Note: the PDK is modified. The flow below ran on ASAP7 with modified .lib files, in which the cells' delays, pin capacitances and power were randomly rescaled. The results are therefore not those of the original ASAP7. The other PDK files (.lef, .gds, wire RC) are unchanged.

--- config.mk ---
export PLATFORM = asap7
export DESIGN_NAME = qc_row_xor_accumulator
export DESIGN_NICKNAME = d
export VERILOG_FILES = /design/src/rtl/qc_ldpc_pkg.sv /design/src/rtl/qc_acc_fifo.sv /design/src/rtl/qc_row_xor_accumulator.sv
export SDC_FILE = /design/constraint.sdc
export NUM_CORES = 1
export LEC_CHECK = 0
export BUFFER_PORTS_ARGS = -buffer_cell BUFx2_ASAP7_75t_R
export CORE_MARGIN = 1
export CORE_UTILIZATION = 50
export CORNER = TC
export CTS_CLUSTER_SIZE = 24
export DETAILED_ROUTE_END_ITERATION = 8
export GPL_ROUTABILITY_DRIVEN = 0
export PLACE_DENSITY = 0.7
export SLEW_MARGIN = 10
export SYNTH_ARGS = -nofsm -noshare
export SYNTH_HDL_FRONTEND = slang
export SYNTH_SLANG_ARGS = --single-unit
export TC_NLDM_LIB_FILES = /design/modified/asap7sc7p5t_AO_RVT_TT_nldm_211120.lib /design/modified/asap7sc7p5t_INVBUF_RVT_TT_nldm_220122.lib /design/modified/asap7sc7p5t_OA_RVT_TT_nldm_211120.lib /design/modified/asap7sc7p5t_SIMPLE_RVT_TT_nldm_211120.lib /design/modified/asap7sc7p5t_SEQ_RVT_TT_nldm_220123.lib
--- constraint.sdc ---
# times in ps, capacitances in fF
create_clock -name CLK -period 375 [get_ports CLK]
set_input_delay 75 -clock CLK [delete_from_list [all_inputs] [get_ports CLK]]
set_output_delay 75 -clock CLK [all_outputs]
set_load 1 [all_outputs]
--- src/rtl/qc_ldpc_pkg.sv ---
// qc_ldpc_pkg: shared types and helpers for the QC-LDPC encode datapath.
package qc_ldpc_pkg;

    localparam int MAXZ_DEFAULT  = 81;
    localparam int ROW_W_DEFAULT = 4;
    localparam int ZMASK_W       = 256;

    typedef logic [ROW_W_DEFAULT-1:0] row_t;
    typedef logic [ZMASK_W-1:0]       zmask_t;

    typedef struct packed {
        logic valid;
        logic is_null;
        logic last;
        row_t row;
    } sideband_t;

    function automatic int shift_latency(input int maxz);
        return $clog2(maxz);
    endfunction

    // Bits [z-1:0] set and clipped to maxz; callers truncate to their own width.
    function automatic zmask_t zmask(input int z, input int maxz);
        zmask_t ones;
        ones = '1;
        return ~(ones << z) & ~(ones << maxz);
    endfunction

endpackage

--- src/rtl/qc_acc_fifo.sv ---
// qc_acc_fifo: synchronous first-word fall-through FIFO with occupancy count.
// A push into a full FIFO is accepted only when a pop happens in the same cycle.
module qc_acc_fifo #(
    parameter int WIDTH = 8,
    parameter int DEPTH = 4
) (
    input  logic                         CLK,
    input  logic                         rst,
    input  logic                         push,
    input  logic [WIDTH-1:0]             push_data,
    input  logic                         pop,
    output logic                         rd_valid,
    output logic [WIDTH-1:0]             rd_data,
    output logic [$clog2(DEPTH+1)-1:0]   count
);

    localparam int PTR_W = $clog2(DEPTH);
    localparam int CNT_W = $clog2(DEPTH + 1);

    logic [WIDTH-1:0] mem [DEPTH];
    logic [PTR_W-1:0] wr_ptr;
    logic [PTR_W-1:0] rd_ptr;
    logic             do_push;
    logic             do_pop;

    assign rd_valid = (count != '0);
    assign do_pop   = pop && rd_valid;
    assign do_push  = push && ((count != CNT_W'(DEPTH)) || do_pop);

    // Empty FIFO presents zero so the output bus is clean after reset.
    assign rd_data  = rd_valid ? mem[rd_ptr] : '0;

    always_ff @(posedge CLK) begin
        if (do_push) begin
            mem[wr_ptr] <= push_data;
        end
    end

    always_ff @(posedge CLK) begin
        if (rst) begin
            wr_ptr <= '0;
            rd_ptr <= '0;
            count  <= '0;
        end else begin
            if (do_push) begin
                wr_ptr <= wr_ptr + 1'b1;
            end
            if (do_pop) begin
                rd_ptr <= rd_ptr + 1'b1;
            end
            case ({do_push, do_pop})
                2'b10:   count <= count + 1'b1;
                2'b01:   count <= count - 1'b1;
                default: count <= count;
            endcase
        end
    end

endmodule

--- src/rtl/qc_row_xor_accumulator.sv ---
// qc_row_xor_accumulator: aligns shifter output with its sideband, masks to Z and
// XOR-accumulates one parity block per base-matrix row. Optional macro: QC_ACC_ROWCHECK_EN.
module qc_row_xor_accumulator
    import qc_ldpc_pkg::*;
#(
    parameter int MAXZ          = MAXZ_DEFAULT,
    parameter int SHIFT_LATENCY = shift_latency(MAXZ),
    parameter int ROW_W         = $bits(row_t),
    parameter int FIFO_DEPTH    = 4
) (
    input  logic                    CLK,
    input  logic                    rst,
    input  logic                    in_valid,
    output logic                    in_ready,
    input  logic                    in_null,
    input  logic                    in_last,
    input  logic [ROW_W-1:0]        in_row,
    input  logic [$clog2(MAXZ):0]   z_val,
    input  logic [MAXZ-1:0]         shifted_data,
    output logic                    out_valid,
    input  logic                    out_ready,
    output logic [MAXZ-1:0]         out_data,
    output logic [ROW_W-1:0]        out_row
`ifdef QC_ACC_ROWCHECK_EN
    ,
    output logic                    err_row
`endif
);

    localparam int FCNT_W = $clog2(FIFO_DEPTH + 1);
    localparam int LCNT_W = $clog2(SHIFT_LATENCY + 2);
    localparam int OCC_W  = ((FCNT_W > LCNT_W) ? FCNT_W : LCNT_W) + 1;

    sideband_t            sb [SHIFT_LATENCY];
    sideband_t            aligned;
    logic                 fire;
    logic [LCNT_W-1:0]    lasts_in_flight;
    logic [FCNT_W-1:0]    fifo_count;
    logic [OCC_W-1:0]     occupancy;
    logic [MAXZ-1:0]      zm;
    logic [MAXZ-1:0]      contrib;
    logic [MAXZ-1:0]      sum;
    logic [MAXZ-1:0]      acc;
    logic                 first;
    logic                 push;
    logic [MAXZ+ROW_W-1:0] fifo_rd;

    assign fire    = in_valid && in_ready;
    assign aligned = sb[SHIFT_LATENCY-1];

    // Rows already committed to the FIFO plus fired last beats still travelling
    // through the shifter; admitting only below depth means a push never finds it full.
    assign occupancy = OCC_W'(fifo_count) + OCC_W'(lasts_in_flight);
    assign in_ready  = occupancy < OCC_W'(FIFO_DEPTH);

    always_ff @(posedge CLK) begin
        if (rst) begin
            for (int i = 0; i < SHIFT_LATENCY; i++) begin
                sb[i] <= '0;
            end
        end else begin
            sb[0] <= '{valid: fire, is_null: in_null, last: in_last, row: in_row};
            for (int i = 1; i < SHIFT_LATENCY; i++) begin
                sb[i] <= sb[i-1];
            end
        end
    end

    always_ff @(posedge CLK) begin
        if (rst) begin
            lasts_in_flight <= '0;
        end else begin
            case ({fire && in_last, aligned.valid && aligned.last})
                2'b10:   lasts_in_flight <= lasts_in_flight + 1'b1;
                2'b01:   lasts_in_flight <= lasts_in_flight - 1'b1;
                default: lasts_in_flight <= lasts_in_flight;
            endcase
        end
    end

    assign zm      = MAXZ'(zmask(int'(z_val), MAXZ));
    assign contrib = aligned.is_null ? '0 : (shifted_data & zm);
    assign sum     = (first ? '0 : acc) ^ contrib;
    assign push    = aligned.valid && aligned.last;

    always_ff @(posedge CLK) begin
        if (rst) begin
            acc   <= '0;
            first <= 1'b1;
        end else if (aligned.valid) begin
            if (aligned.last) begin
                acc   <= '0;
                first <= 1'b1;
            end else begin
                acc   <= sum;
                first <= 1'b0;
            end
        end
    end

`ifdef QC_ACC_ROWCHECK_EN
    row_t cur_row;

    always_ff @(posedge CLK) begin
        if (rst) begin
            cur_row <= '0;
            err_row <= 1'b0;
        end else if (aligned.valid) begin
            if (first) begin
                cur_row <= aligned.row;
            end else if (aligned.row != cur_row) begin
                err_row <= 1'b1;
            end
        end
    end
`endif

    qc_acc_fifo #(
        .WIDTH (MAXZ + ROW_W),
        .DEPTH (FIFO_DEPTH)
    ) u_fifo (
        .CLK       (CLK),
        .rst       (rst),
        .push      (push),
        .push_data ({sum, aligned.row}),
        .pop       (out_ready),
        .rd_valid  (out_valid),
        .rd_data   (fifo_rd),
        .count     (fifo_count)
    );

    assign out_data = fifo_rd[ROW_W +: MAXZ];
    assign out_row  = fifo_rd[ROW_W-1:0];

endmodule
--- asap7_excerpts/config.mk ---
# Some lines of asap7/config.mk
# The design's config.mk overrides what is set with ?=.
export DONT_USE_CELLS          = *x1p*_ASAP7* *xp*_ASAP7*
export DONT_USE_CELLS          += SDF* ICG*
export MIN_ROUTING_LAYER       ?= M2
export MIN_CLK_ROUTING_LAYER   ?= M4
export MAX_ROUTING_LAYER       ?= M7
--- asap7_excerpts/tech.lef ---
# Some lines of asap7/lef/asap7_tech_1x_201209.lef
LAYER M1
  TYPE ROUTING ;
  DIRECTION VERTICAL ;
  PITCH 0.036 ;
  WIDTH 0.018 ;
END M1
LAYER M2
  TYPE ROUTING ;
  DIRECTION HORIZONTAL ;
  WIDTH 0.018 ;
  PITCH 0.045 0.036 ;
END M2
LAYER M3
  TYPE ROUTING ;
  DIRECTION VERTICAL ;
  PITCH 0.036 ;
  WIDTH 0.018 ;
END M3
LAYER M4
  TYPE ROUTING ;
  DIRECTION HORIZONTAL ;
  PITCH 0.048 ;
  WIDTH 0.024 ;
END M4
LAYER M5
  TYPE ROUTING ;
  DIRECTION VERTICAL ;
  PITCH 0.048 ;
  WIDTH 0.024 ;
END M5
LAYER M6
  TYPE ROUTING ;
  DIRECTION HORIZONTAL ;
  PITCH 0.064 ;
  WIDTH 0.032 ;
END M6
LAYER M7
  TYPE ROUTING ;
  DIRECTION VERTICAL ;
  PITCH 0.064 ;
  WIDTH 0.032 ;
  TYPE ROUTING ;
  DIRECTION VERTICAL ;
END M7
# Some lines of asap7/lef/asap7sc7p5t_28_R_1x_220121a.lef
SITE asap7sc7p5t
  CLASS CORE ;
  SIZE 0.054 BY 0.270 ;
END asap7sc7p5t
--- asap7_excerpts/setRC.tcl ---
# Some lines of asap7/setRC.tcl
# kohm/um and fF/um, for estimates until the routed wires are extracted.
set_layer_rc -layer M2 -resistance 4.62311E-02 -capacitance 1.84542E-01
set_layer_rc -layer M3 -resistance 3.63251E-02 -capacitance 1.53955E-01
set_layer_rc -layer M4 -resistance 2.03083E-02 -capacitance 1.89434E-01
set_layer_rc -layer M5 -resistance 1.93005E-02 -capacitance 1.71593E-01
set_layer_rc -layer M6 -resistance 1.18619E-02 -capacitance 1.76146E-01
set_layer_rc -layer M7 -resistance 1.25311E-02 -capacitance 1.47030E-01
set_wire_rc -signal -resistance 3.23151E-02 -capacitance 1.73323E-01
set_wire_rc -clock -resistance 5.13971E-02 -capacitance 1.44549E-01
--- asap7_excerpts/modified/cells.lib ---
/* Modified .lib (not the original ASAP7 values) */
/* An excerpt, not the whole library; the values are the modified ones that the flow read. It holds,
   for a selection of cell families, the type with the most instances after synthesis of run 1. Some
   cells of the worst setup path after synthesis of run 1 are included. Some of that path's arcs
   have their delay table, with only the index points near the path's slews and loads. Where several
   tables fit an arc's edges, the slowest sets its delay; tables that set no delay on this path are
   left out. The other tables are samples, cut to their first index points. Units and nominal
   conditions, the same in each file, are given once. Other cells, attributes and tables are
   omitted. */
/* /design/modified/asap7sc7p5t_AO_RVT_TT_nldm_211120.lib (modified) */
library (asap7sc7p5t_AO_RVT_TT_nldm_211120) {
  delay_model : table_lookup;
  capacitive_load_unit (1,ff);
  leakage_power_unit : "1pW";
  time_unit : "1ps";
  voltage_unit : "1V";
  input_threshold_pct_fall : 50;
  input_threshold_pct_rise : 50;
  nom_voltage : 0.7;
  output_threshold_pct_fall : 50;
  output_threshold_pct_rise : 50;
  slew_lower_threshold_pct_fall : 10;
  slew_lower_threshold_pct_rise : 10;
  slew_upper_threshold_pct_fall : 90;
  slew_upper_threshold_pct_rise : 90;
  lu_table_template (delay_template_7x7_x1) {
    variable_1 : input_net_transition;
    variable_2 : total_output_net_capacitance;
  }
  cell (AO32x1_ASAP7_75t_R) {
    area : 0.11664;
    leakage_power () {
      value : 208.159;
    }
    pin (Y) {
      direction : output;
      function : "(A1 * A2 * A3) + (B1 * B2)";
      max_capacitance : 46.08;
      timing () {
        related_pin : "A1";
        timing_sense : positive_unate;
        timing_type : combinational;
        cell_rise (delay_template_7x7_x1) {
          index_1 ("5, 10, 20");
          index_2 ("0.72, 1.44, 2.88");
          values ( \
            "23.6895, 27.6185, 34.5024", \
            "25.074, 29.0604, 35.9417", \
            "28.3585, 32.3343, 39.2152" \
          );
        }
      }
    }
    pin (A1) {
      direction : input;
      capacitance : 0.617951;
      rise_capacitance : 0.613169;
      fall_capacitance : 0.617951;
    }
    pin (A2) {
      direction : input;
      capacitance : 0.512753;
      rise_capacitance : 0.512753;
      fall_capacitance : 0.508214;
    }
    pin (A3) {
      direction : input;
      capacitance : 0.572352;
      rise_capacitance : 0.572352;
      fall_capacitance : 0.567093;
    }
    pin (B1) {
      direction : input;
      capacitance : 0.544953;
      rise_capacitance : 0.544953;
      fall_capacitance : 0.544936;
    }
    pin (B2) {
      direction : input;
      capacitance : 0.493394;
      rise_capacitance : 0.493394;
      fall_capacitance : 0.486433;
    }
  }
}
/* /design/modified/asap7sc7p5t_INVBUF_RVT_TT_nldm_220122.lib (modified) */
library (asap7sc7p5t_INVBUF_RVT_TT_nldm_211120) {
  lu_table_template (delay_template_7x7_x1) {
    variable_1 : input_net_transition;
    variable_2 : total_output_net_capacitance;
  }
  cell (BUFx2_ASAP7_75t_R) {
    area : 0.0729;
    leakage_power () {
      value : 276.945;
    }
    pin (Y) {
      direction : output;
      function : "A";
      max_capacitance : 92.16;
      timing () {
        related_pin : "A";
        timing_sense : positive_unate;
        timing_type : combinational;
        cell_rise (delay_template_7x7_x1) {
          index_1 ("20, 40, 80");
          index_2 ("5.76, 11.52");
          values ( \
            "32.1658, 43.9007", \
            "37.8654, 49.6504", \
            "45.5073, 57.3557" \
          );
        }
        cell_fall (delay_template_7x7_x1) {
          index_1 ("5, 10, 20, 40");
          index_2 ("1.44, 2.88, 5.76, 11.52");
          values ( \
            "18.8384, 21.9481, 27.3161, 37.1879", \
            "20.5574, 23.6892, 29.0579, 38.9301", \
            "24.311, 27.3555, 32.6558, 42.6321", \
            "30.8767, 34.09, 39.4798, 49.3919" \
          );
        }
      }
    }
    pin (A) {
      direction : input;
      capacitance : 0.609078;
      rise_capacitance : 0.609078;
      fall_capacitance : 0.609022;
    }
  }
  cell (INVx1_ASAP7_75t_R) {
    area : 0.04374;
    leakage_power () {
      value : 112.038;
    }
    pin (Y) {
      direction : output;
      function : "!A";
      max_capacitance : 46.08;
      timing () {
        related_pin : "A";
        timing_sense : negative_unate;
        timing_type : combinational;
        cell_fall (delay_template_7x7_x1) {
          index_1 ("10, 20, 40");
          index_2 ("0.72, 1.44, 2.88");
          values ( \
            "10.2583, 13.5123, 19.7329", \
            "13.4411, 17.7878, 24.4743", \
            "17.6478, 23.7041, 32.6957" \
          );
        }
      }
    }
    pin (A) {
      direction : input;
      capacitance : 0.51454;
      rise_capacitance : 0.51454;
      fall_capacitance : 0.514307;
    }
  }
}
/* /design/modified/asap7sc7p5t_OA_RVT_TT_nldm_211120.lib (modified) */
library (asap7sc7p5t_OA_RVT_TT_nldm_211120) {
  lu_table_template (delay_template_7x7_x1) {
    variable_1 : input_net_transition;
    variable_2 : total_output_net_capacitance;
  }
  power_lut_template (power_template_7x7_x1) {
    variable_1 : input_transition_time;
    variable_2 : total_output_net_capacitance;
  }
  cell (OA21x2_ASAP7_75t_R) {
    area : 0.10206;
    leakage_power () {
      value : 204.495;
    }
    pin (Y) {
      direction : output;
      function : "(A1 * B) + (A2 * B)";
      max_capacitance : 92.16;
      timing () {
        related_pin : "B";
        timing_sense : positive_unate;
        timing_type : combinational;
        when : "(A1 * !A2)";
        cell_fall (delay_template_7x7_x1) {
          index_1 ("20, 40, 80");
          index_2 ("1.44, 2.88");
          values ( \
            "24.0921, 27.3158", \
            "30.6661, 34.0123", \
            "39.732, 43.3334" \
          );
        }
      }
      internal_power () {
        related_pin : "B";
        when : "(!A1 * A2)";
        rise_power (power_template_7x7_x1) {
          index_1 ("5, 10");
          index_2 ("1.44, 2.88");
          values ( \
            "0.221405, 0.232105", \
            "0.216685, 0.227062" \
          );
        }
      }
    }
    pin (A1) {
      direction : input;
      capacitance : 0.682261;
      rise_capacitance : 0.672988;
      fall_capacitance : 0.682261;
    }
    pin (A2) {
      direction : input;
      capacitance : 0.719416;
      rise_capacitance : 0.718227;
      fall_capacitance : 0.719416;
    }
    pin (B) {
      direction : input;
      capacitance : 0.704364;
      rise_capacitance : 0.704364;
      fall_capacitance : 0.695087;
    }
  }
}
/* /design/modified/asap7sc7p5t_SIMPLE_RVT_TT_nldm_211120.lib (modified) */
library (asap7sc7p5t_SIMPLE_RVT_TT_nldm_211120) {
  lu_table_template (delay_template_7x7_x1) {
    variable_1 : input_net_transition;
    variable_2 : total_output_net_capacitance;
  }
  power_lut_template (power_template_7x7_x1) {
    variable_1 : input_transition_time;
    variable_2 : total_output_net_capacitance;
  }
  cell (AND2x2_ASAP7_75t_R) {
    area : 0.08748;
    leakage_power () {
      value : 227.675;
    }
    pin (Y) {
      direction : output;
      function : "(A * B)";
      max_capacitance : 92.16;
      timing () {
        related_pin : "A";
        timing_sense : positive_unate;
        timing_type : combinational;
        cell_rise (delay_template_7x7_x1) {
          index_1 ("5, 10");
          index_2 ("1.44, 2.88, 5.76");
          values ( \
            "14.3238, 16.9651, 21.5541", \
            "15.2166, 17.85, 22.4566" \
          );
        }
      }
    }
    pin (A) {
      direction : input;
      capacitance : 0.565491;
      rise_capacitance : 0.565491;
      fall_capacitance : 0.550021;
    }
    pin (B) {
      direction : input;
      capacitance : 0.615797;
      rise_capacitance : 0.615449;
      fall_capacitance : 0.615797;
    }
  }
  cell (FAx1_ASAP7_75t_R) {
    area : 0.20412;
    leakage_power () {
      value : 282.211;
    }
    pin (CON) {
      direction : output;
      function : "(!A * !B) + (!A * !CI) + (!B * !CI)";
      max_capacitance : 46.08;
      timing () {
        related_pin : "A";
        timing_sense : negative_unate;
        timing_type : combinational;
        cell_rise (delay_template_7x7_x1) {
          index_1 ("5, 10");
          index_2 ("0.72, 1.44, 2.88");
          values ( \
            "23.898, 30.9084, 44.8526", \
            "25.8887, 32.966, 46.893" \
          );
        }
      }
    }
    pin (SN) {
      direction : output;
      function : "(A * B * !CI) + (A * !B * CI) + (!A * B * CI) + (!A * !B * !CI)";
      max_capacitance : 46.08;
    }
    pin (A) {
      direction : input;
      capacitance : 1.51638;
      rise_capacitance : 1.51333;
      fall_capacitance : 1.51638;
    }
    pin (B) {
      direction : input;
      capacitance : 1.65727;
      rise_capacitance : 1.65656;
      fall_capacitance : 1.65727;
    }
    pin (CI) {
      direction : input;
      capacitance : 1.2404;
      rise_capacitance : 1.23861;
      fall_capacitance : 1.2404;
    }
  }
  cell (NAND2x1_ASAP7_75t_R) {
    area : 0.08748;
    leakage_power () {
      value : 137.766;
    }
    pin (Y) {
      direction : output;
      function : "(!A) + (!B)";
      max_capacitance : 46.08;
      timing () {
        related_pin : "A";
        timing_sense : negative_unate;
        timing_type : combinational;
        cell_rise (delay_template_7x7_x1) {
          index_1 ("5, 10, 20");
          index_2 ("0.72, 1.44");
          values ( \
            "12.0374, 15.4759", \
            "14.0273, 17.5786", \
            "18.2708, 21.7552" \
          );
        }
      }
      internal_power () {
        related_pin : "B";
        rise_power (power_template_7x7_x1) {
          index_1 ("5, 10, 20");
          index_2 ("0.72, 1.44");
          values ( \
            "0.207468, 0.215721", \
            "0.199306, 0.205772", \
            "0.191231, 0.196151" \
          );
        }
      }
    }
    pin (A) {
      direction : input;
      capacitance : 1.0892;
      rise_capacitance : 1.0892;
      fall_capacitance : 1.04937;
    }
    pin (B) {
      direction : input;
      capacitance : 1.08936;
      rise_capacitance : 1.08773;
      fall_capacitance : 1.08936;
    }
  }
  cell (NOR2x1_ASAP7_75t_R) {
    area : 0.08748;
    leakage_power () {
      value : 169.87;
    }
    pin (Y) {
      direction : output;
      function : "(!A * !B)";
      max_capacitance : 46.08;
      timing () {
        related_pin : "A";
        timing_sense : negative_unate;
        timing_type : combinational;
        cell_rise (delay_template_7x7_x1) {
          index_1 ("5, 10");
          index_2 ("0.72, 1.44, 2.88");
          values ( \
            "7.50189, 9.76969, 14.2373", \
            "8.71725, 11.003, 15.4938" \
          );
        }
      }
    }
    pin (A) {
      direction : input;
      capacitance : 0.89121;
      rise_capacitance : 0.857731;
      fall_capacitance : 0.89121;
    }
    pin (B) {
      direction : input;
      capacitance : 0.90529;
      rise_capacitance : 0.90529;
      fall_capacitance : 0.903092;
    }
  }
  cell (OR3x1_ASAP7_75t_R) {
    area : 0.08748;
    leakage_power () {
      value : 166.949;
    }
    pin (Y) {
      direction : output;
      function : "(A) + (B) + (C)";
      max_capacitance : 46.08;
      timing () {
        related_pin : "B";
        timing_sense : positive_unate;
        timing_type : combinational;
        cell_fall (delay_template_7x7_x1) {
          index_1 ("10, 20, 40, 80");
          index_2 ("0.72, 1.44");
          values ( \
            "23.9993, 27.0112", \
            "26.0115, 29.0247", \
            "29.775, 32.8248", \
            "35.4405, 38.646" \
          );
        }
      }
    }
    pin (A) {
      direction : input;
      capacitance : 0.544188;
      rise_capacitance : 0.544188;
      fall_capacitance : 0.542259;
    }
    pin (B) {
      direction : input;
      capacitance : 0.508817;
      rise_capacitance : 0.498404;
      fall_capacitance : 0.508817;
    }
    pin (C) {
      direction : input;
      capacitance : 0.50908;
      rise_capacitance : 0.497695;
      fall_capacitance : 0.50908;
    }
  }
  cell (XNOR2x2_ASAP7_75t_R) {
    area : 0.16038;
    leakage_power () {
      value : 390.286;
    }
    pin (Y) {
      direction : output;
      function : "(A * B) + (!A * !B)";
      max_capacitance : 92.16;
      timing () {
        related_pin : "A";
        timing_sense : positive_unate;
        timing_type : combinational;
        when : "B";
        cell_rise (delay_template_7x7_x1) {
          index_1 ("5, 10");
          index_2 ("1.44, 2.88");
          values ( \
            "20.3331, 23.7646", \
            "21.4052, 24.8363" \
          );
        }
      }
    }
    pin (A) {
      direction : input;
      capacitance : 1.17691;
      rise_capacitance : 1.17176;
      fall_capacitance : 1.17691;
    }
    pin (B) {
      direction : input;
      capacitance : 1.13782;
      rise_capacitance : 1.13782;
      fall_capacitance : 1.01128;
    }
  }
}
/* /design/modified/asap7sc7p5t_SEQ_RVT_TT_nldm_220123.lib (modified) */
library (asap7sc7p5t_SEQ_RVT_TT_nldm_220123) {
  lu_table_template (delay_template_7x7) {
    variable_1 : input_net_transition;
    variable_2 : total_output_net_capacitance;
  }
  power_lut_template (passive_power_template_7x1) {
    variable_1 : input_transition_time;
  }
  cell (DFFHQNx1_ASAP7_75t_R) {
    area : 0.2916;
    leakage_power () {
      value : 466.366;
    }
    pin (QN) {
      direction : output;
      function : "IQN";
      max_capacitance : 46.08;
      timing () {
        related_pin : "CLK";
        timing_sense : non_unate;
        timing_type : rising_edge;
        cell_rise (delay_template_7x7) {
          index_1 ("5, 10, 20");
          index_2 ("0.72, 1.44, 2.88");
          values ( \
            "61.889, 68.3212, 78.7973", \
            "64.1669, 70.6064, 81.0847", \
            "68.4679, 74.9092, 85.3863" \
          );
        }
      }
    }
    pin (CLK) {
      direction : input;
      capacitance : 0.398778;
      rise_capacitance : 0.398552;
      fall_capacitance : 0.398778;
      internal_power () {
        when : "(!D * !QN)";
        fall_power (passive_power_template_7x1) {
          index_1 ("5, 10");
          values ( \
            "0.648436, 0.644558" \
          );
        }
      }
    }
    pin (D) {
      direction : input;
      capacitance : 0.46941;
      rise_capacitance : 0.46941;
      fall_capacitance : 0.466793;
    }
    ff (IQN,IQNN) {
      clocked_on : "CLK";
      next_state : "!D";
    }
  }
}
Results with the modified .lib:
The excerpt's cells in the synthesized netlist of run 1
instances and area
  cell              number  total area (µm²)
  NAND2x1           596     52.138
  DFFHQNx1          484     141.134
  OA21x2            437     44.600
  INVx1             264     11.547
  BUFx2             113     8.238
  XNOR2x2           76      12.189
  AO32x1            74      8.631
  NOR2x1            47      4.112
  AND2x2            37      3.237
  OR3x1             23      2.012
  FAx1              1       0.204
  other types (27)  474     52.998
  total             2626    341.041

Slew, load and delay along the worst setup path after synthesis of run 1
Ideal clock, no wire load.

launch
  path type = reg-to-output
  launch clock arrival = 0.0 ps

arcs
  cell      pins       edge in and out  input slew (ps)  output load (fF)  arc delay (ps)  arrival at the output (ps)
  DFFHQNx1  CLK -> QN  rise -> rise     0.0              0.61              58.6            58.6
  BUFx2     A -> Y     rise -> rise     22.2             6.88              35.1            93.7
  INVx1     A -> Y     rise -> fall     34.5             1.20              20.2            113.9
  OR3x1     B -> Y     fall -> fall     21.9             0.61              25.9            139.8
  BUFx2     A -> Y     fall -> fall     9.5              4.89              27.3            167.1
  BUFx2     A -> Y     fall -> fall     21.2             7.20              35.6            202.6
  BUFx2     A -> Y     fall -> fall     29.0             7.26              38.3            241.0
  OA21x2    B -> Y     fall -> fall     29.4             1.00              26.2            267.1

at the end point
  data arrival time = 267.1 ps
  data required time = 300.0 ps
  setup slack = 32.9 ps

Results with the modified .lib:
==> summary.md, run 1 <==
| Metric | Value |
|---|---|
| CP max stage cell | DFFHQNx3 |
| HP Class | in2reg |
| Post-synth net total | 2726 |
| Root Driver | BUFx8 |
| Most frequent cells in the layout | NAND2x1 (586), DFFHQNx1 (480), OA21x2 (437) |
| RSZ-0062 raised after global routing | yes |
| Proportion of layout cells with a drive suffix above 1 | 42.65% |
| Core Util, Final | 54.80% |
| Tcrit/Tclk final | 122.1% |
| Yosys warns | 1 |
| P_leak | 656.5 nW |
| CP peak stage delay | 99 ps |
| Final setup violation count | 86 |
| Die Y | 28.12 um |
| Synthesized instance count | 2626 |
| Max Clk Rate | 2.185 GHz |
| CTS tree | built |
| Final cell count without fillers | 3022 |
| Total gr overflow | 0 |
| DRT M2 WL | 2902 um |
| Failing checks | negative setup slack |
| Largest net degree at the start of global routing | 80 |
| First-pass GRT wire length | 11400 um |
| Max cap viols | 0 |
| DR vias/cell | 7.694 |
| Share of Yosys cell area claimed by the top area cell type | 41.38% |
| Core Rows | 96 |
| Final hold violations | 0 |
| Wire length on M4 | 745 um |
| Critical path endpoint category | output port |
| M3 Track Usage GR | 22.61% |
| # diodes | 0 |
| Routed WL | 7571 um |
| GRT Total Usage | between 10% and 20% |
| Area of the multi-input gates | 171.3 um2 |
| Power per cell area | 8734 nW/um2 |
| Routed WL per cell | 2.505 um |
| DRC Markers | 0 |
| Clock slew at reported path FFs | 18 ps |
| Seq/Total Area, Yosys | roughly two fifths |
| M2 Resource Use GR | 26.18% |
| CTS HTree Levels | 1 |
| Skew final | 10.75 ps |
| DP Cell Count | 2960 |
| Final hold slack | 15.13 ps |
| Worst Tran Pin Value | 184.2 ps |
| Grt M4 use | 2.807% |
| Via count | around 23000 |
| Die footprint | 790.5 um2 |
| Clk buf depth | 3 |
| Starting Density | 50.45% |
| PortBufs | around 190 |
| P&R area growth vs syn | 8.636% |
| Crit path required time | roughly 300 ps |
| Vias in the first global route | ~21000 |
| CP cell instances | BUFx6f -> BUFx10 -> NAND2x1 -> OA211x2 -> OA21x2 -> BUFx2 |
| Synth Cell Area | ~340 um2 |
| Filler cell count | roughly 3400 |
| GR peak layer | M2 |
| Remaining antenna violation count | 0 |
| Yosys top cell by area | DFFHQNx1 |
| Dpl hpwl | 5353 um |
| I/O pin total | roughly 190 |
| TritonCTS sink count | 484 |
| Status | complete, but fails checks |
| Synth area leaders | DFFHQNx1 (41%), NAND2x1 (15%), OA21x2 (13%), OA211x2 (8.1%), XNOR2x2 (3.6%) |
| Crit Path Class | reg2out |
| Tot Pwr | 3.236 mW |
| Pre-antenna DRT Iters | 4 |
| Worst slew margin | between 40 and 50% |
| Starting DRC count in detailed routing | 537 |
| NumNets Final | approximately 2900 |
| #FFs+latches synth | 484 |
| CTS Buf Count | 24 |
| CORE AREA | about 680 um2 |
| Critical-path maximum fanout | 33 |
| Max-slew violation count | 0 |
| Startpoint Class | flip-flop |
| Critical Path AT | about 380 ps |
| Reg area | 141.2 um2 |
| Peak supply drop | 0.005144 V |
| Library cells used by synthesis | 38 |
| Tmin final | 457.7 ps |
| Die width | 28.12 um |
| Routed wl M3 | 3658 um |
| Setup WS post-layout | -82.72 ps |
| Most common cell after layout, fill and taps aside | NAND2x1 |
| Clk Latency, worst-skew pair | a little over 100 ps |
| Syn avg cell area | ~0.13 um2 |
## kinds of logic (layout without fill, tap and decap cells)
group	after synthesis	in the layout	share of synthesized area (%)
fa+ha+maj	1	1	0.05985
compound gates	807	807	25.78
buf+inv	473	628	8.555
simple gates	778	778	20.29
flops	484	484	41.38
xor+xnor	83	83	3.925
## layout make-up
class	instances	area share [%]
Tap cell	241	1.897
Clock inverter	10	0.1299
Clock buffer	29	2.172
Sequential cell	484	38.12
Timing Repair Buffer	322	8.248
Inverter	267	3.192
Multi-Input combinational cell	1669	46.24
## synthesized netlist by cell type (all sizes together)
master / instances
NOR2: 50
OA211: 237
AND3: 26
OA21: 437
AO21: 9
AO32: 74
OAI21: 39
INV: 267
OR4: 10
OA31: 1
OR2: 16
XNOR2: 81
FA: 1
AND5: 1
XOR2: 2
OR5: 1
NAND2: 597
BUF: 206
AO211: 2
AND4: 10
AOI21: 2
AND2: 37
DFFHQN: 484
AO22: 6
OR3: 23
NAND3: 7
## layer usage
| metal | part of all wire, % | vias up |
|---|---|---|
| M3 | 48 | 1222 |
| M7 | 0 | - |
| M1 | - | 8994 |
| M6 | 0 | 0 |
| M5 | 3.5 | 0 |
| M2 | 38 | 12860 |
| M4 | 9.8 | 179 |
## metrics by stage
| stage | TNS [ps] | worst slack (ps) | area, um2 |
|---|---|---|---|
| final | -6473 | -82.72 | 370.5 |
| after global routing | -7574 | -98.85 | 370.5 |
| after CTS | -6469 | -80.85 | 369.6 |
| after detailed placement | 0 | 15.73 | 357.0 |
| after global placement | 0 | 18.68 | 357.0 |
| after floorplan | 0 | 32.87 | 341.0 |
## flip-flops by register name (all words and copies together) (netlist names), named ones only
name             flops
u_fifo.mem         340
acc                 81
sb                  49
lasts_in_flight      4
u_fifo.count         3
u_fifo.rd_ptr        2
u_fifo.wr_ptr        2
first                1
## repair_timing
action	in CTS	in global routing
setup buffers	5	0
endpoints found under the setup margin	86	87
gates resized for setup	52	16
hold endpoints to repair	7	0
cloned	3	2
pin swaps	5	9
hold buffers	14	0
## worst max-delay path: cells and delay by family (launching register included)
kind,cells,cell delay (ps)
buf+inv,3,93
simple gates,1,22
compound gates,2,55
flops,1,99
## report_power, final
group          total (mW)  internal [mW]  switching, mW
Combinational       0.302          0.177          0.125
Sequential           1.79           1.77         0.0256
Clock                1.14          0.679          0.464
## path summary, 6_finish.rpt
path                                              startpoint                               to  slack (ps)  cells past startpoint
worst max register to register  u_fifo.count[1]$_SDFFE_PP0P_  lasts_in_flight[2]$_SDFFE_PP0P_          22                      9
worst max-delay path                               flip-flop                     out_data[61]         -83                      6
worst min-delay path                        shifted_data[19]             acc[19]$_SDFFE_PP0P_          15                      3
worst min register to register           sb[5][4]$_SDFF_PP0_              sb[6][4]$_SDFF_PP0_          50                      1
Power figures use the tool's default switching activity.
==> inputs of run 2 (changes only) <==
PLACE_DENSITY = not set   (was 0.7)
PLACE_DENSITY_LB_ADDON = 0.15   (was not set)
clock period = 575 ps   (was 375 ps; I/O delays follow)
Results with the modified .lib:
==> summary.md, run 2 (synthesis gave the netlist of run 1 again) <==
| Metric | Value |
|---|---|
| Status | complete, but fails checks (unchanged) |
| Failing checks | negative setup slack (unchanged) |
| RSZ-0062 raised after global routing | yes (unchanged) |
| Pre-antenna DRT Iters | 4 (unchanged) |
| Vias in the first global route | 20580 (was 21120) |
| Power per cell area | 5853 nW/um2 (was 8734 nW/um2) |
| Crit Path Class | reg2out (unchanged) |
| # diodes | 0 (unchanged) |
| Clock power frac | 35.6% (was 35.3%) |
| Psw | 0.4002 mW (was 0.6142 mW) |
| HP Class | in2reg (unchanged) |
| CORE AREA | 676.0 um2 (unchanged) |
| Final Instance Area | 360.8 um2 (was 370.5 um2) |
| Crit path required time | 460 ps (was 300 ps) |
| Root Driver | BUFx8 (unchanged) |
| Dpl hpwl | 5033 um (was 5353 um) |
| Worst slew margin | 0.7758% (was 42.44%) |
| DR vias/cell | 7.803 (was 7.694) |
| Via count | 22950 (was 23250) |
| Die footprint | 790.5 um2 (unchanged) |
| Proportion of layout cells with a drive suffix above 1 | 41.22% (was 42.65%) |
| Leading registers by flop count | u_fifo.mem x340, acc x81, sb x49 (unchanged) |
| Clk Latency, worst-skew pair | 104 ps (was 103 ps) |
| Final setup violation count | 15 (was 86) |
| Clock slew at reported path FFs | 17 ps (was 18 ps) |
| CTS tree | built (unchanged) |
| Die width | 28.12 um (unchanged) |
| Max Clk Rate | between 1.5 and 2 GHz |
| Core Rows | 96 (unchanged) |
| Placed Area | 350.6 um2 (was 357.0 um2) |
| I/O pin total | 186 (unchanged) |
| Tcrit/Tclk final | 101.8% |
| Critical Path AT | 470 ps (was 383 ps) |
| First-pass GRT wire length | 11450 um (was 11400 um) |
| TritonCTS sink count | 484 (unchanged) |
| Largest net degree at the start of global routing | 88 (was 80) |
| Max-slew violation count | 0 (unchanged) |
| Routed WL | 7579 um (was 7571 um) |
| Most frequent cells in the layout | NAND2x1 (579), DFFHQNx1 (479), OA21x2 (437) (was NAND2x1 (586), DFFHQNx1 (480), OA21x2 (437)) |
| Peak supply drop | 0.002837 V (was 0.005144 V) |
| Hold_buf cts | 0 (was 14) |
| Sequential share of power | 55.3% (about the same) |
| P_leak | 606.5 nW (was 656.5 nW) |
| Critical-path maximum fanout | 68 (was 33) |
| GRT Total Usage | 11.23% (was 11.10%) |
| DRC Markers | 0 (unchanged) |
| Hold depth | 2 (was 3) |
| NumNets Final | 2787 (was 2868) |
| Max reg flops | 340 (unchanged) |
| PortBufs | 185 (unchanged) |
| Register bank with the most flops | u_fifo.mem (unchanged) |
| Comb pwr share | 9.2% (was 9.3%) |
| Final setup TNS | -77.32 ps (was -6473 ps) |
| Worst Reg-to-Reg Cells | 5 (was 9) |
| Switch share | 18.95% (was 18.98%) |
| Tmin final | 585.1 ps |
| Critical path endpoint category | output port (unchanged) |
| Worst Tran Pin Value | 317.5 ps (was 184.2 ps) |
| Starting Density | 50.45% (unchanged) |
| Final hold violations | 0 (unchanged) |
| Clk buf depth | 3 (unchanged) |
| Starting DRC count in detailed routing | 664 (was 537) |
| Setup WS post-layout | -10.08 ps (was -82.72 ps) |
| Total gr overflow | 0 (unchanged) |
| Startpoint Class | flip-flop (unchanged) |
| Die Y | 28.12 um (unchanged) |
| Skew final | 12.99 ps (was 10.75 ps) |
| Area of the multi-input gates | 171.7 um2 (was 171.3 um2) |
| Remaining antenna violation count | 0 (unchanged) |
| Filler cell count | 3513 (was 3420) |
| Reg area | 141.3 um2 (was 141.2 um2) |
| P&R area growth vs syn | 5.805% (was 8.636%) |
| Routed WL per cell | 2.577 um (was 2.505 um) |
| Internal | 1.711 mW (was 2.621 mW) |
| DP Cell Count | 2898 (was 2960) |
| Max cap viols | 0 (unchanged) |
| CTS HTree Levels | 1 (unchanged) |
| Tot Pwr | 2.112 mW (was 3.236 mW) |
| Core Util, Final | 53.38% (was 54.80%) |
| Most common cell after layout, fill and taps aside | NAND2x1 (unchanged) |
| Final cell count without fillers | 2941 (was 3022) |
| CTS Buf Count | 24 (unchanged) |
[run 2: repair_timing]
item	in CTS	in global routing
gates resized for setup	14	5
gates cloned	1	0
setup endpoints to repair	25	65
pin swaps	24	5
setup buffers	1	2
[run 2: cell type report]
| type | instances | area share (%) |
|---|---|---|
| clock buffers | 30 | 2.263 |
| well taps | 241 | 1.948 |
| clock inverters | 9 | 0.1212 |
| repair buffers | 241 | 5.661 |
| flip-flops and latches | 484 | 39.15 |
| inverters | 267 | 3.273 |
| multi-input cells | 1669 | 47.59 |
[run 2: path summary, 6_finish.rpt]
kind | to | slack [ps] | start
worst max-delay path | out_row[1] | -10 | flip-flop
worst min-delay path | sb[0][6]$_SDFF_PP0_ | 21 | in_valid
worst max register to register | u_fifo.mem[3][50]$_DFFE_PP_ | 126 | sb[6][4]$_SDFF_PP0_
worst min register to register | sb[6][6]$_SDFF_PP0_ | 46 | sb[5][6]$_SDFF_PP0_
[run 2: metal layers]
layer  track usage [%]  routed length, um  up-vias
M2               27.88               3071    12790
M3               22.41               3597     1175
M7                   0                  0        -
M6                   0                  0        0
M5               2.114                226        0
M1                   -                  -     8832
M4               2.323                683      154
[run 2: power groups by stage]
stage / Sequential, mW / Combinational (mW) / Clock [mW]
after floorplan: 1.20 / 0.159 / 0
after global placement: 1.21 / 0.191 / 0
after detailed placement: 1.21 / 0.192 / 0
after CTS: 1.17 / 0.193 / 0.759
after global routing: 1.17 / 0.201 / 0.785
final: 1.17 / 0.194 / 0.751
[run 2: per-stage QoR]
step	worst slack, ps	hold WS, ps
global placement	103.5	50.46
floorplan	192.9	57.35
finish	-10.08	21.09
CTS	6.559	17.05
detailed placement	105.6	50.75
global route	-8.352	12.22
[run 2: worst max-delay path: stages (launching register included)]
cell      delay [ps]
DFFHQNx3          99
BUFx6f            28
BUFx24            27
OA211x2           85
OA21x2            31
BUFx2             21
==> inputs of run 3 (changes only) <==
SYNTH_HIERARCHICAL = 1   (was not set)
SYNTH_MINIMUM_KEEP_SIZE = 0   (was not set)
Results with the modified .lib:
==> summary.md, run 3 <==
| Metric | Value |
|---|---|
| Status | finished clean (was complete, but fails checks) |
| Core Rows | 95 (was 96) |
| Tot Pwr | 2.092 mW (was 2.112 mW) |
| Routed WL | 8009 um (was 7579 um) |
| Yosys warns | 33 (was 1) |
| HP Class | in2reg (unchanged) |
| Largest family of logic cells by synthesized area | compound AO/OA/AOI/OAI gates (unchanged) |
| Synthesized instance count | 2618 (was 2626) |
| Syn avg cell area | 0.1291 um2 (was 0.1299 um2) |
| Routed WL per cell | 2.765 um (was 2.577 um) |
| Die Y | 27.99 um (was 28.12 um) |
| DRC Markers | 0 (unchanged) |
| PortBufs | 185 (unchanged) |
| CTS Buf Count | 24 (unchanged) |
| Critical-path maximum fanout | 88 (was 68) |
| Critical Path AT | 458 ps (was 470 ps) |
| Skew final | 11.33 ps (was 12.99 ps) |
| GRT Total Usage | 11.83% (was 11.23%) |
| Vias in the first global route | 20860 (was 20580) |
| Synth area leaders | DFFHQNx1 (42%), OA211x2 (8.1%), AO21x1 (7.5%), NAND2x1 (6.7%), NOR2x1 (5.7%) (was DFFHQNx1 (41%), NAND2x1 (15%), OA21x2 (13%), OA211x2 (8.1%), XNOR2x2 (3.6%)) |
| Post-synth net total | 2718 (was 2726) |
| Max reg flops | 340 (unchanged) |
| Top cell family by delay on the critical path | compound AO/OA/AOI/OAI gates (unchanged) |
| Simple-gate share of the synthesized area | 17.97% (was 20.29%) |
| Largest net degree at the start of global routing | 101 (was 88) |
| Power per cell area | 5922 nW/um2 (was 5853 nW/um2) |
| Tcrit/Tclk final | 99.60% (was 101.8%) |
| Share of Yosys cell area claimed by the top area cell type | 41.77% (was 41.38%) |
| Final hold violations | 0 (unchanged) |
| Yosys top cell by area | DFFHQNx1 (unchanged) |
| Max Clk Rate | 1.746 GHz (was 1.709 GHz) |
| Max-slew violation count | 0 (unchanged) |
| Critical path endpoint category | output port (unchanged) |
| Synth Cell Area | 337.9 um2 (was 341.0 um2) |
| Remaining antenna violation count | 0 (unchanged) |
| TritonCTS sink count | 484 (unchanged) |
| RSZ-0062 raised after global routing | no (was yes) |
| Main synth FF type | DFFHQNx1 (unchanged) |
| Crit Path Class | reg2out (unchanged) |
| Clk Latency, worst-skew pair | 102 ps (was 104 ps) |
| Area share of fa/ha/maj cells after synthesis | 0.06042% (was 0.05985%) |
| Starting Density | 50.82% (was 50.45%) |
| P_leak | 614.3 nW (was 606.5 nW) |
| Dpl hpwl | 4972 um (was 5033 um) |
| Most common cell after layout, fill and taps aside | DFFHQNx1 (was NAND2x1) |
| P&R area growth vs syn | 4.570% (was 5.805%) |
| Leading registers by flop count | u_fifo/mem x340, acc x81, sb x49 (was u_fifo.mem x340, acc x81, sb x49) |
| # diodes | 0 (unchanged) |
| I/O pin total | 186 (unchanged) |
| Pre-antenna DRT Iters | 4 (unchanged) |
| Peak supply drop | 0.002843 V (was 0.002837 V) |
| Worst Tran Pin Value | 269.1 ps (was 317.5 ps) |
| Worst slew margin | 15.92% (was 0.7758%) |
| Top cells by count, synth | DFFHQNx1 (484), AO21x1 (289), INVx1 (278) (was NAND2x1 (596), DFFHQNx1 (484), OA21x2 (437)) |
| First-pass GRT wire length | 11890 um (was 11450 um) |
| NumNets Final | 2746 (was 2787) |
| Synth async-reset ratio | 0% (unchanged) |
| CP peak stage delay | 104 ps (was 99 ps) |
| CP max stage cell | DFFHQNx3 (unchanged) |
| Final setup TNS | 0 ps (was -77.32 ps) |
| Filler cell count | 3503 (was 3513) |
| DR vias/cell | 7.974 (was 7.803) |
| Die footprint | 783.7 um2 (was 790.5 um2) |
| Clk buf depth | 3 (unchanged) |
| Crit path required time | 460 ps (about the same) |
| Die width | 27.99 um (was 28.12 um) |
| CORE AREA | 664.8 um2 (was 676.0 um2) |
| Buf/Inv on CP | 2 (was 3) |
| Most frequent cells in the layout | DFFHQNx1 (479), AO21x1 (289), INVx1 (283) (was NAND2x1 (579), DFFHQNx1 (479), OA21x2 (437)) |
| Total gr overflow | 0 (unchanged) |
| Startpoint Class | flip-flop (unchanged) |
| Root Driver | BUFx8 (unchanged) |
| Xor/xnor share of the synthesized area | 4.000% (was 3.925%) |
| Library cells used by synthesis | 39 (was 38) |
| CTS HTree Levels | 1 (unchanged) |
| Proportion of layout cells with a drive suffix above 1 | 30.27% (was 41.22%) |
| Via count | 23100 (was 22950) |
| Final setup violation count | 0 (was 15) |
| Register bank with the most flops | u_fifo/mem (was u_fifo.mem) |
| Max cap viols | 0 (unchanged) |
| Tmin final | 572.7 ps (was 585.1 ps) |
| Clock slew at reported path FFs | 18 ps (was 17 ps) |
| Compound-Gate Fraction of Synth Area | 27.03% (was 25.78%) |
| #FFs+latches synth | 484 (unchanged) |
| CTS tree | built (unchanged) |
| Seq/Total Area, Yosys | 41.77% (was 41.38%) |
| Starting DRC count in detailed routing | 655 (was 664) |
| Top-count cell post-synth | DFFHQNx1 (was NAND2x1) |
| CP cell instances | BUFx10 -> OA211x2 -> OA21x2 -> BUFx2 (was BUFx6f -> BUFx24 -> OA211x2 -> OA21x2 -> BUFx2) |
-- run 3: cell types whose count changed after synthesis, moves of 29 or more --
cell     delta
AND3x1     +86
AO21x1    +281
BUFx3      -29
OA21x2    -336
BUFx2      +38
OAI21x1    -32
AO21x2     +57
NAND2x1   -338
NOR2x1    +173
AOI21x1    +86
-- run 3: timing repair --
action / 4_1_cts / 5_1_grt
setup endpoints to repair: 0 / 12
hold buffers: 0 / 0
gates resized for setup: 0 / 4
setup buffers: 0 / 0
-- run 3: worst register-to-register path, stage delays in order (launching register included) --
cell	delay, ps
DFFHQNx1	103
INVx1	69
INVx1	34
AO211x2	41
AO31x2	40
INVx1	25
FAx1	40
AND2x2	21
OA31x2	33
OAI21x1	13
AOI21x1	17
-- run 3: kinds of logic after synthesis --
| kind of cell | Yosys count |
|---|---|
| compound gates | 866 |
| xor+xnor | 84 |
| fa+ha+maj | 1 |
| buf+inv | 499 |
| flops | 484 |
| simple gates | 684 |
-- run 3: layer usage --
metal | GRT usage (%) | routed length (um) | share of wire [%]
M5 | 2.219 | 220 | 2.7
M2 | 29.05 | 3242 | 40
M6 | 0 | 0 | 0
M3 | 24.03 | 3848 | 48
M7 | 0.1488 | 11 | 0.14
M4 | 2.042 | 685 | 8.6
-- run 3: final timing paths --
kind	startpoint	to	slack [ps]	cells past startpoint
worst min-delay path	in_null	sb[0][5]$_SDFF_PP0_	22	2
worst max register to register	u_fifo/count[1]$_SDFFE_PP0P_	lasts_in_flight[2]$_SDFFE_PP0P_	118	10
worst min register to register	sb[3][6]$_SDFF_PP0_	sb[4][6]$_SDFF_PP0_	52	1
worst max-delay path	flip-flop	out_data[3]	2	4
-- run 3: area by class of cell --
type | instances | area [um2] | share of cell area, %
Multi-Input combinational cell | 1635 | 166.0 | 46.98
Sequential cell | 484 | 141.3 | 39.99
Timing Repair Buffer | 223 | 18.27 | 5.171
Inverter | 278 | 12.28 | 3.475
Clock buffer | 29 | 8.048 | 2.278
Tap cell | 238 | 6.940 | 1.964
Clock inverter | 10 | 0.5103 | 0.1444
-- run 3: through the flow --
| stage | util [%] | cell area (um2) | setup WS (ps) | hold slack (ps) | instances |
|---|---|---|---|---|---|
| 5_1_grt | 53.14 | 353.3 | 4.209 | 15.60 | 2897 |
| 2_1_floorplan | - | 337.9 | 148.2 | 57.35 | 2618 |
| 3_5_place_dp | 51.82 | 344.5 | 114.4 | 57.37 | 2858 |
| 4_1_cts | 53.11 | 353.1 | 19.82 | 16.99 | 2897 |
| 6_report | 53.14 | 353.3 | 2.282 | 22.31 | 2897 |
| 3_3_place_gp | 51.82 | 344.5 | 125.5 | 57.60 | 2858 |
-- run 3: power by group --
group          leakage [nW]  internal, mW  switching, mW
Clock                  26.3         0.444          0.306
Sequential              214          1.15         0.0138
Combinational           374        0.0999         0.0747
